===== src/rtl/fp_pkg.sv =====
// Shared FP32 definitions for the adder back end: field widths, special encodings,
// normalizer state encoding and the word packing helper.
package fp_pkg;

  localparam int         FP_EXP_W  = 8;
  localparam int         FP_FRAC_W = 23;
  localparam int         FP_BIAS   = 127;
  localparam logic [7:0] EXP_INF   = 8'hFF;
  localparam int         MAX_SHIFT = 23;

  typedef enum logic [2:0] {
    ST_IDLE  = 3'd0,
    ST_CHECK = 3'd1,
    ST_SHIFT = 3'd2,
    ST_ROUND = 3'd3,
    ST_OUT   = 3'd4
  } state_t;

  function automatic logic [31:0] pack_fp(input logic                 sign,
                                          input logic [FP_EXP_W-1:0]  exp,
                                          input logic [FP_FRAC_W-1:0] frac);
    return {sign, exp, frac};
  endfunction

endpackage


===== src/rtl/fp_round_rne.sv =====
// Round-to-nearest-even increment on a normalized mantissa using guard/round/sticky.
// A carry out of the top means the result wrapped to 1.000..; mant_rnd is then the renormalized value.
module fp_round_rne #(
  parameter int MAN_W = 24
) (
  input  logic [MAN_W-1:0] mant,
  input  logic [2:0]       grs,
  output logic [MAN_W-1:0] mant_rnd,
  output logic             mant_carry
);

  logic           up;
  logic [MAN_W:0] sum;

  // Ties (G=1, R=S=0) only round up when that makes the LSB even.
  assign up         = grs[2] & (grs[1] | grs[0] | mant[0]);
  assign sum        = {1'b0, mant} + {{MAN_W{1'b0}}, up};
  assign mant_carry = sum[MAN_W];
  assign mant_rnd   = mant_carry ? {1'b1, {(MAN_W-1){1'b0}}} : sum[MAN_W-1:0];

endmodule


===== src/rtl/fp_normalize_pack.sv =====
// FP32 adder post-ALU stage: iterative normalizer (one left shift per cycle), RNE rounding
// and IEEE-754 packing, with a single item in flight between valid/ready handshakes.
module fp_normalize_pack
  import fp_pkg::*;
#(
  parameter int EXP_W = 8,
  parameter int MAN_W = 24,
  parameter int BIAS  = 127
) (
  input  logic             clk,
  input  logic             rst,
  input  logic             in_valid,
  output logic             in_ready,
  input  logic             in_sign,
  input  logic [EXP_W-1:0] in_exp,
  input  logic [MAN_W-1:0] in_mant,
  input  logic             in_carry,
  input  logic [2:0]       in_grs,
  output logic             out_valid,
  input  logic             out_ready,
  output logic [31:0]      out_result,
  output logic             out_ovf,
  output logic             out_unf,
  output logic             out_zero
);

  localparam int EW = EXP_W + 2;
  typedef logic signed [EW-1:0] sexp_t;

  // Two extra exponent bits keep overflow/underflow visible instead of wrapping.
  localparam sexp_t EXP_MAX  = sexp_t'(2*BIAS + 1);
  localparam sexp_t EXP_ZERO = sexp_t'(0);

  state_t           state_q, state_d;
  logic             sign_q, sign_d;
  sexp_t            exp_q, exp_d;
  logic [MAN_W-1:0] mant_q, mant_d;
  logic             carry_q, carry_d;
  logic [2:0]       grs_q, grs_d;
  logic [4:0]       shcnt_q, shcnt_d;
  logic [31:0]      res_q, res_d;
  logic             ovf_q, ovf_d, unf_q, unf_d, zero_q, zero_d;

  logic [MAN_W-1:0] mant_shl, mant_rnd;
  logic [2:0]       grs_shl;
  sexp_t            exp_dec, exp_rnd;
  logic             rnd_carry;

  assign mant_shl = {mant_q[MAN_W-2:0], grs_q[2]};
  assign grs_shl  = {grs_q[1:0], 1'b0};
  assign exp_dec  = exp_q - sexp_t'(1);
  assign exp_rnd  = exp_q + sexp_t'(rnd_carry);

  fp_round_rne #(.MAN_W(MAN_W)) u_rnd (
    .mant       (mant_q),
    .grs        (grs_q),
    .mant_rnd   (mant_rnd),
    .mant_carry (rnd_carry)
  );

  always_comb begin
    state_d = state_q;
    sign_d  = sign_q;
    exp_d   = exp_q;
    mant_d  = mant_q;
    carry_d = carry_q;
    grs_d   = grs_q;
    shcnt_d = shcnt_q;
    res_d   = res_q;
    ovf_d   = ovf_q;
    unf_d   = unf_q;
    zero_d  = zero_q;
    case (state_q)
      ST_IDLE: begin
        if (in_valid) begin
          sign_d  = in_sign;
          exp_d   = sexp_t'({2'b00, in_exp});
          mant_d  = in_mant;
          carry_d = in_carry;
          grs_d   = in_grs;
          shcnt_d = '0;
          res_d   = '0;
          ovf_d   = 1'b0;
          unf_d   = 1'b0;
          zero_d  = 1'b0;
          state_d = ST_CHECK;
        end
      end
      ST_CHECK: begin
        if (carry_q) begin
          // Sum overflowed into the carry: one right shift, sticky absorbs what falls off.
          mant_d  = {carry_q, mant_q[MAN_W-1:1]};
          grs_d   = {mant_q[0], grs_q[2], grs_q[1] | grs_q[0]};
          exp_d   = exp_q + sexp_t'(1);
          carry_d = 1'b0;
          state_d = ST_ROUND;
        end else if (mant_q == '0 && grs_q == '0) begin
          res_d   = pack_fp(1'b0, 8'h00, 23'h0);
          zero_d  = 1'b1;
          state_d = ST_OUT;
        end else if (mant_q[MAN_W-1]) begin
          state_d = ST_ROUND;
        end else begin
          state_d = ST_SHIFT;
        end
      end
      ST_SHIFT: begin
        mant_d  = mant_shl;
        grs_d   = grs_shl;
        exp_d   = exp_dec;
        shcnt_d = shcnt_q + 5'd1;
        if (exp_dec <= EXP_ZERO ||
            (!mant_shl[MAN_W-1] && shcnt_q == 5'(MAX_SHIFT - 1))) begin
          res_d   = pack_fp(sign_q, 8'h00, 23'h0);
          unf_d   = 1'b1;
          zero_d  = 1'b1;
          state_d = ST_OUT;
        end else if (mant_shl[MAN_W-1]) begin
          state_d = ST_ROUND;
        end
      end
      ST_ROUND: begin
        mant_d  = mant_rnd;
        exp_d   = exp_rnd;
        state_d = ST_OUT;
        if (exp_rnd >= EXP_MAX) begin
          res_d = pack_fp(sign_q, EXP_INF, 23'h0);
          ovf_d = 1'b1;
        end else if (exp_rnd <= EXP_ZERO) begin
          res_d  = pack_fp(sign_q, 8'h00, 23'h0);
          unf_d  = 1'b1;
          zero_d = 1'b1;
        end else begin
          res_d = pack_fp(sign_q, exp_rnd[EXP_W-1:0], mant_rnd[MAN_W-2:0]);
        end
      end
      ST_OUT: begin
        if (out_ready) state_d = ST_IDLE;
      end
      default: state_d = ST_IDLE;
    endcase
  end

  always_ff @(posedge clk) begin
    if (rst) begin
      state_q <= ST_IDLE;
      sign_q  <= 1'b0;
      exp_q   <= '0;
      mant_q  <= '0;
      carry_q <= 1'b0;
      grs_q   <= '0;
      shcnt_q <= '0;
      res_q   <= '0;
      ovf_q   <= 1'b0;
      unf_q   <= 1'b0;
      zero_q  <= 1'b0;
    end else begin
      state_q <= state_d;
      sign_q  <= sign_d;
      exp_q   <= exp_d;
      mant_q  <= mant_d;
      carry_q <= carry_d;
      grs_q   <= grs_d;
      shcnt_q <= shcnt_d;
      res_q   <= res_d;
      ovf_q   <= ovf_d;
      unf_q   <= unf_d;
      zero_q  <= zero_d;
    end
  end

  assign in_ready   = (state_q == ST_IDLE);
  assign out_valid  = (state_q == ST_OUT);
  assign out_result = res_q;
  assign out_ovf    = ovf_q;
  assign out_unf    = unf_q;
  assign out_zero   = zero_q;

endmodule


===== config.mk =====
export PLATFORM = asap7
export DESIGN_NAME = fp_normalize_pack
export DESIGN_NICKNAME = d
export VERILOG_FILES = /design/src/rtl/fp_pkg.sv /design/src/rtl/fp_round_rne.sv /design/src/rtl/fp_normalize_pack.sv
export SDC_FILE = /design/constraint.sdc
export NUM_CORES = 1
export LEC_CHECK = 0
export CAP_MARGIN = 5
export CORE_UTILIZATION = 55
export CORNER = WC
export CTS_BUF_LIST = BUFx2_ASAP7_75t_R
export DETAILED_ROUTE_END_ITERATION = 10
export DONT_BUFFER_PORTS = 1
export GPL_ROUTABILITY_DRIVEN = 0
export HOLD_SLACK_MARGIN = 15.0
export PLACE_DENSITY = 0.82
export SYNTH_ARGS = -nofsm -noshare
export SYNTH_HDL_FRONTEND = slang
export SYNTH_SLANG_ARGS = --single-unit

===== constraint.sdc =====
# times in ps, capacitances in fF
create_clock -name clk -period 720 [get_ports clk]
set_input_delay 36 -clock clk [delete_from_list [all_inputs] [get_ports clk]]
set_output_delay 36 -clock clk [all_outputs]
set_load 5 [all_outputs]

==> metrics, run 1 <==
Hold Crit Start=in_exp[4]; Core Util, Final=59.98%; Overflow after GRT=0; Initial DRC Count=322; status=completed; Vias=7215; Post-DRT Antenna Nets=0; Clock Tree Root=BUFx2; crit path DAT=764 ps; Clock power frac=7.7%; clock sink total=82; Post-Synthesis Mean Instance Area=0.1215 µm²; Rows=46; final clock period utilization by the worst path=94.60%; R2R depth=8; Synth Cell Area=87.25 µm²; worst-margin pin slew=222.8 ps; GRT Total Usage=11.56%; count of pins over their slew limit=0; area grow syn2layout=6.968%; Async S/R FF share, synth=0%; Flop pwr share=29.6%; core area=155.6 µm²; Switching Share=44.75%; initial core utilization=56.07%; Worst path max stage delay=114 ps; placed cell area=85.83 µm²; Max Freq=1468 MHz; Unique masters post-synth=45; final hold violations=0; Power Dens Cells=7001 nW/µm²; # port buffers=0; R2R Path Start=grs_q[2]; largest net degree at the start of global routing=45; Ant. Diodes=0; sequential area share after synthesis=27.41%; width of the die=14.59 µm; vias in the first global route=6368; drt total wl=2043 µm; Crit path required time=803 ps; die area=213.0 µm²; most common library cell in the layout ignoring fill and taps=BUFx2; CP Class=reg2reg; drt drc=0; RSZ-0062 raised after global routing=no; Rel. slew slack=30.38%; family with the most delay on the worst path=simple AND/OR/NAND/NOR gates; Skew-Pair Late Insertion Delay=108 ps; DRT M2 WL=682 µm; Critical Path, Cell by Cell=OR5x1, OR3x1, OR3x1, AO33x2, AND3x2, OR5x1, BUFx3, OAI22x1; # setup viols final=0; CTS tree=built; M3 Wirelength=979 µm; dpl ws=60.10 ps; WP buf/inv=1; class of the worst hold path=in2reg; ys flop type=DFFHQNx1; Post-Syn Nets=759; commonest non-fill, non-tap cells in the layout=BUFx2 (133), INVx1 (104), DFFHQNx1 (81); PnR worst setup slack=38.86 ps; crit end category=register; Reg clk slew, reported paths=61 ps; post-DP HPWL=1411 µm; proportion of layout cells with a drive suffix above 1=33.33%; chip height=14.59 µm; number of cells produced by synthesis=718; worst hold stages=5; clock skew=13.41 ps; Worst path slowest cell=OR5x1; startpoint types=register; Hold EP=exp_q[4]; Max VDD drop=2.169 mV; Yosys warnings=1; FF-to-FF setup slack=39 ps; Leakage=1020 nW; flops & latches, synth=82; Max Root-Sink Buffers=2; setup_tns=0 ps; Avg WL per Cell=2.367 µm; DRT Pass-1 Iters=4; Total Nets Final=808; min Tclk post-route=681.1 ps; number of cells on the critical path=8; combinational power share=62.7%; # H-tree levels=3; first-pass GRT wire length=3166 µm; switching pwr=0.2924 mW; Finished Cell Area=93.33 µm²; CTS Buf Count=9; max-cap check violation count=0; M4 Routed Length=328 µm; Worst Path Max Fanout=19; routed vias/inst=8.360; io pins=78; Pint=0.3600 mW; FF-to-FF End=out_result[5]
[cells by family (layout without fill, tap and decap cells)]
group           count (synthesis)  in the layout  share of synthesized area (%)
xor+xnor                       28             28                          5.147
flops                          82             82                          27.41
compound gates                220            220                          33.05
buf+inv                       197            250                          13.77
simple gates                  191            191                          20.62
[power by group through the flow]
stage,Sequential [mW],Combinational (mW),Clock [mW]
after global routing,0.195,0.425,0.0533
after CTS,0.192,0.403,0.0501
final,0.193,0.410,0.0503
after floorplan,0.185,0.366,0
after global placement,0.196,0.369,0
after detailed placement,0.197,0.374,0
[worst register-to-register path: stages, from the launching register on]
cell and delay (ps):
DFFHQNx1 94, OR5x1 114, OR3x1 102, OR3x1 67
AO33x2 71, AND3x2 35, OR5x1 72, BUFx3 63
OAI22x1 41
[routing by layer]
metal / GRT usage [%] / vias to the layer above / share of wire (%)
M2: 26.73 / 3823 / 33
M3: 22.95 / 685 / 48
M6: 0 / 0 / 0
M4: 3.795 / 70 / 16
M7: 0 / - / 0
M1: - / 2637 / -
M5: 2.689 / 0 / 2.5
[per-stage QoR]
stage,instances,power [mW],hold WS [ps]
6_report,863,0.6534,23.55
5_1_grt,863,0.6730,15.79
4_1_cts,859,0.6456,15.36
3_5_place_dp,761,0.5709,31.71
3_3_place_gp,761,0.5657,32.04
2_1_floorplan,718,0.5509,60.41
[registers in the layout (all words and copies together) (netlist names), 3 cells and up]
| signal | count |
|---|---|
| exp_q | 10 |
| grs_q | 3 |
| mant_q | 24 |
| out_result | 32 |
| shcnt_q | 5 |
| state_q | 3 |
[how the worst max path moves through the flow]
stage,from,endpoint,slack [ps]
finish,grs_q[2],out_result[5],39
global route,grs_q[2],out_result[10],32
CTS,grs_q[2],out_result[10],47
detailed placement,grs_q[2],out_result[10],60
global placement,grs_q[2],out_result[0],75
floorplan,grs_q[2],out_result[10],73
[repair_timing]
action                     CTS  global route
setup buffers                0             0
setup endpoints to repair    0             0
hold endpoints to repair    58             4
hold buffers                83             4
[cell type report]
class / instances / area [µm²]
Timing Repair Buffer: 131 / 9.769
Fill cell: 778 / 62.27
Multi-Input combinational cell: 439 / 51.32
Clock buffer: 9 / 0.6561
Clock inverter: 6 / 0.4228
Tap cell: 92 / 2.683
Sequential cell: 82 / 23.93
Inverter: 104 / 4.549
[Yosys cell counts, types with 6 or more instances]
library cell	n	area share, %
AND2x2	12	1.2
AND3x1	21	2.1
AO22x1	6	0.90
BUFx2	80	6.7
OR4x1	10	1.2
OA21x2	14	1.6
AOI221x1	7	1.6
DFFHQNx1	82	27
AO32x1	8	1.1
OR3x1	34	3.4
OA211x2	23	3.1
XOR2x2	7	1.3
OAI21x1	8	1.1
AOI21x1	11	1.5
AO21x1	36	3.6
NAND2x1	48	4.8
OAI22x1	43	7.2
AND4x1	10	1.2
INVx1	104	5.2
NOR2x1	16	1.6
OR2x2	17	1.7
XNOR2x2	21	3.9
OR5x1	7	0.94
AO221x1	47	7.9
No activity file was read; power rests on OpenSTA's default activity.
==> run 2, diff against run 1 <==
--- a/config.mk
+++ b/config.mk
@@ -14,6 +14,7 @@
 export GPL_ROUTABILITY_DRIVEN = 0
 export HOLD_SLACK_MARGIN = 15.0
 export PLACE_DENSITY = 0.82
+export REMOVE_ABC_BUFFERS = 1
 export SYNTH_ARGS = -nofsm -noshare
 export SYNTH_HDL_FRONTEND = slang
 export SYNTH_SLANG_ARGS = --single-unit
==> run 2 against run 1 <==
  * Sequential share of layout area down 0.19 points
  * Maximum frequency about the same
  * Flip-flop and latch count unchanged
  * Count of clock-buffer cells in the layout up 1
  * Final cell count up 1.2%
  * Hold slack better by 5.1 ps
  * First-iteration DRC count down 29%
  * Combinational power about the same
  * Utilization up 0.45 points
  * Sequential power about the same
  * Largest cell class unchanged
==> metrics, run 2 (synthesis results as in run 1) <==
status=completed; count of pins over their slew limit=0 (unchanged); Power Dens Cells=6969 nW/µm² (-0.45%); combinational power share=62.9% (+0.2 points); area grow syn2layout=7.770%; Switching Share=44.68% (-0.065 points); FF-to-FF End=out_result[11]; FF-to-FF setup slack=39 ps (about the same); routed vias/inst=8.239 (-1.4%); Ant. Diodes=0 (unchanged); width of the die=14.59 µm (unchanged); Critical Path, Cell by Cell=OR5x1, OR3x1, OR3x1, AO22x1, AO21x1, OR5x1, BUFx3, OAI22x1; R2R Path Start=grs_q[2]; initial core utilization=56.07% (unchanged); Skew-Pair Late Insertion Delay=110 ps (+2 ps); Placed Cells incl. Taps=761 (unchanged); RSZ-0062 raised after global routing=no; DRT Pass-1 Iters=4 (unchanged); crit end category=register; Power Total=0.6553 mW (+0.29%); # setup viols final=0 (unchanged); post-DP HPWL=1430 µm (+1.3%); switching pwr=0.2928 mW (+0.15%); drt total wl=2060 µm (+0.83%); io pins=78 (unchanged); Vias=7193 (-0.30%); post-CTS setup buffer count=0 (unchanged); worst-margin pin slew=212.6 ps (-10.14 ps); proportion of layout cells with a drive suffix above 1=34.19% (+0.85 points); class of the worst hold path=in2reg; commonest non-fill, non-tap cells in the layout=BUFx2 (145), INVx1 (104), DFFHQNx1 (81); Max Freq=1469 MHz (about the same); Overflow after GRT=0 (unchanged); CTS Buf Count=9 (unchanged); Core Util, Final=60.43% (+0.45 points); first-pass GRT wire length=3204 µm (+1.2%); Leakage=1029 nW (+0.88%); Flop pwr share=29.3% (-0.3 points); Fin Hold WS=28.70 ps (+5.149 ps); Hold Buf Count CTS=87 (+4.8%); most common library cell in the layout ignoring fill and taps=BUFx2; clock skew=12.85 ps (-0.5590 ps); Worst path slowest cell=OR5x1; worst hold stages=4 (-1); final clock period utilization by the worst path=94.56% (about the same); # port buffers=0 (unchanged); Reg clk slew, reported paths=61 ps (about the same); R2R depth=8 (unchanged); Avg WL per Cell=2.360 µm (-0.32%); final hold violations=0 (unchanged); max reg flops=32 (unchanged); largest net degree at the start of global routing=37 (-18%); Pint=0.3615 mW (+0.41%); Initial DRC Count=230 (-29%); Hold Crit Start=in_valid; vias in the first global route=6462 (+1.5%); startpoint types=register; Worst Path Max Fanout=19 (unchanged); die area=213.0 µm² (unchanged); max-cap check violation count=0 (unchanged); CP Class=reg2reg; Clock Tree Root=BUFx2; CTS tree=built; family with the most delay on the worst path=simple AND/OR/NAND/NOR gates; clock sink total=82 (unchanged); post-route insts no fill=873 (+1.2%); Crit path required time=801 ps (-2 ps); Max Root-Sink Buffers=2 (unchanged); Hold EP=out_result[25]; Worst path max stage delay=112 ps (about the same); crit path DAT=762 ps (-2 ps); min Tclk post-route=680.9 ps (-0.2841 ps); Post-DRT Antenna Nets=0 (unchanged); drt drc=0 (unchanged); core area=155.6 µm² (unchanged); GRT Total Usage=11.74% (+0.17 points); Rel. slew slack=33.55% (+3.2 points); chip height=14.59 µm (unchanged); Max VDD drop=2.272 mV (+4.8%); Clock power frac=7.8% (about the same); Total Nets Final=818 (+1.2%); WP buf/inv=1 (unchanged); Rows=46 (unchanged); # H-tree levels=3 (unchanged)
[run 2: cell types whose count changed in the layout (fill, tap and decap cells not counted)]
| cell | delta |
|---|---|
| BUFx5 | -2 |
| INVx6 | +1 |
| BUFx3 | +1 |
| BUFx2 | +12 |
| INVx4 | -1 |
| INVx2 | -1 |
[run 2: worst max path at each step]
stage | from | end | cells past startpoint
floorplan | state_q[2] | out_result[0] | 5
global placement | grs_q[2] | out_result[5] | 8
detailed placement | grs_q[2] | out_result[9] | 8
CTS | grs_q[2] | out_result[12] | 8
global route | grs_q[2] | out_result[11] | 8
finish | grs_q[2] | out_result[11] | 8
[run 2: stage by stage]
stage                     setup TNS (ps)  area, µm²  setup slack (ps)
after global placement                 0      85.76             74.52
after detailed placement               0      85.76             59.86
after CTS                              0      93.30             48.43
final                                  0      94.03             39.14
after floorplan                   -837.6      79.78            -44.08
after global routing                   0      94.03             22.80
[run 2: power groups by stage]
stage,clock (mW),sequential (mW),combinational [mW]
finish,0.0510,0.192,0.412
floorplan,0,0.223,0.283
global route,0.0547,0.194,0.428
detailed placement,0,0.196,0.375
CTS,0.0515,0.191,0.405
global placement,0,0.196,0.371
[run 2: final cells by class]
class	instances	area (µm²)
clock buffers	10	0.7290
multi-input cells	439	51.32
clock inverters	5	0.3937
inverters	104	4.549
repair buffers	141	10.42
well taps	92	2.683
fillers	776	61.57
flip-flops and latches	82	23.93
[run 2: metal layers]
metal  up-vias  share of wire, %  GRT usage (%)  routed length (µm)
M1        2657                 -              -                   -
M2        3763                33          25.79                 686
M3         687                50          24.40                1026
M4          84                13          3.627                 277
M5           2               3.3          2.981                  67
M6           0             0.097              0                   2
M7           -                 0              0                   0
[run 2: worst register-to-register path, stage by stage (launching register included)]
cell and delay (ps):
DFFHQNx1 92, OR5x1 112, OR3x1 100, OR3x1 78, AO22x1 55, AO21x1 42
OR5x1 73, BUFx3 63, OAI22x1 41
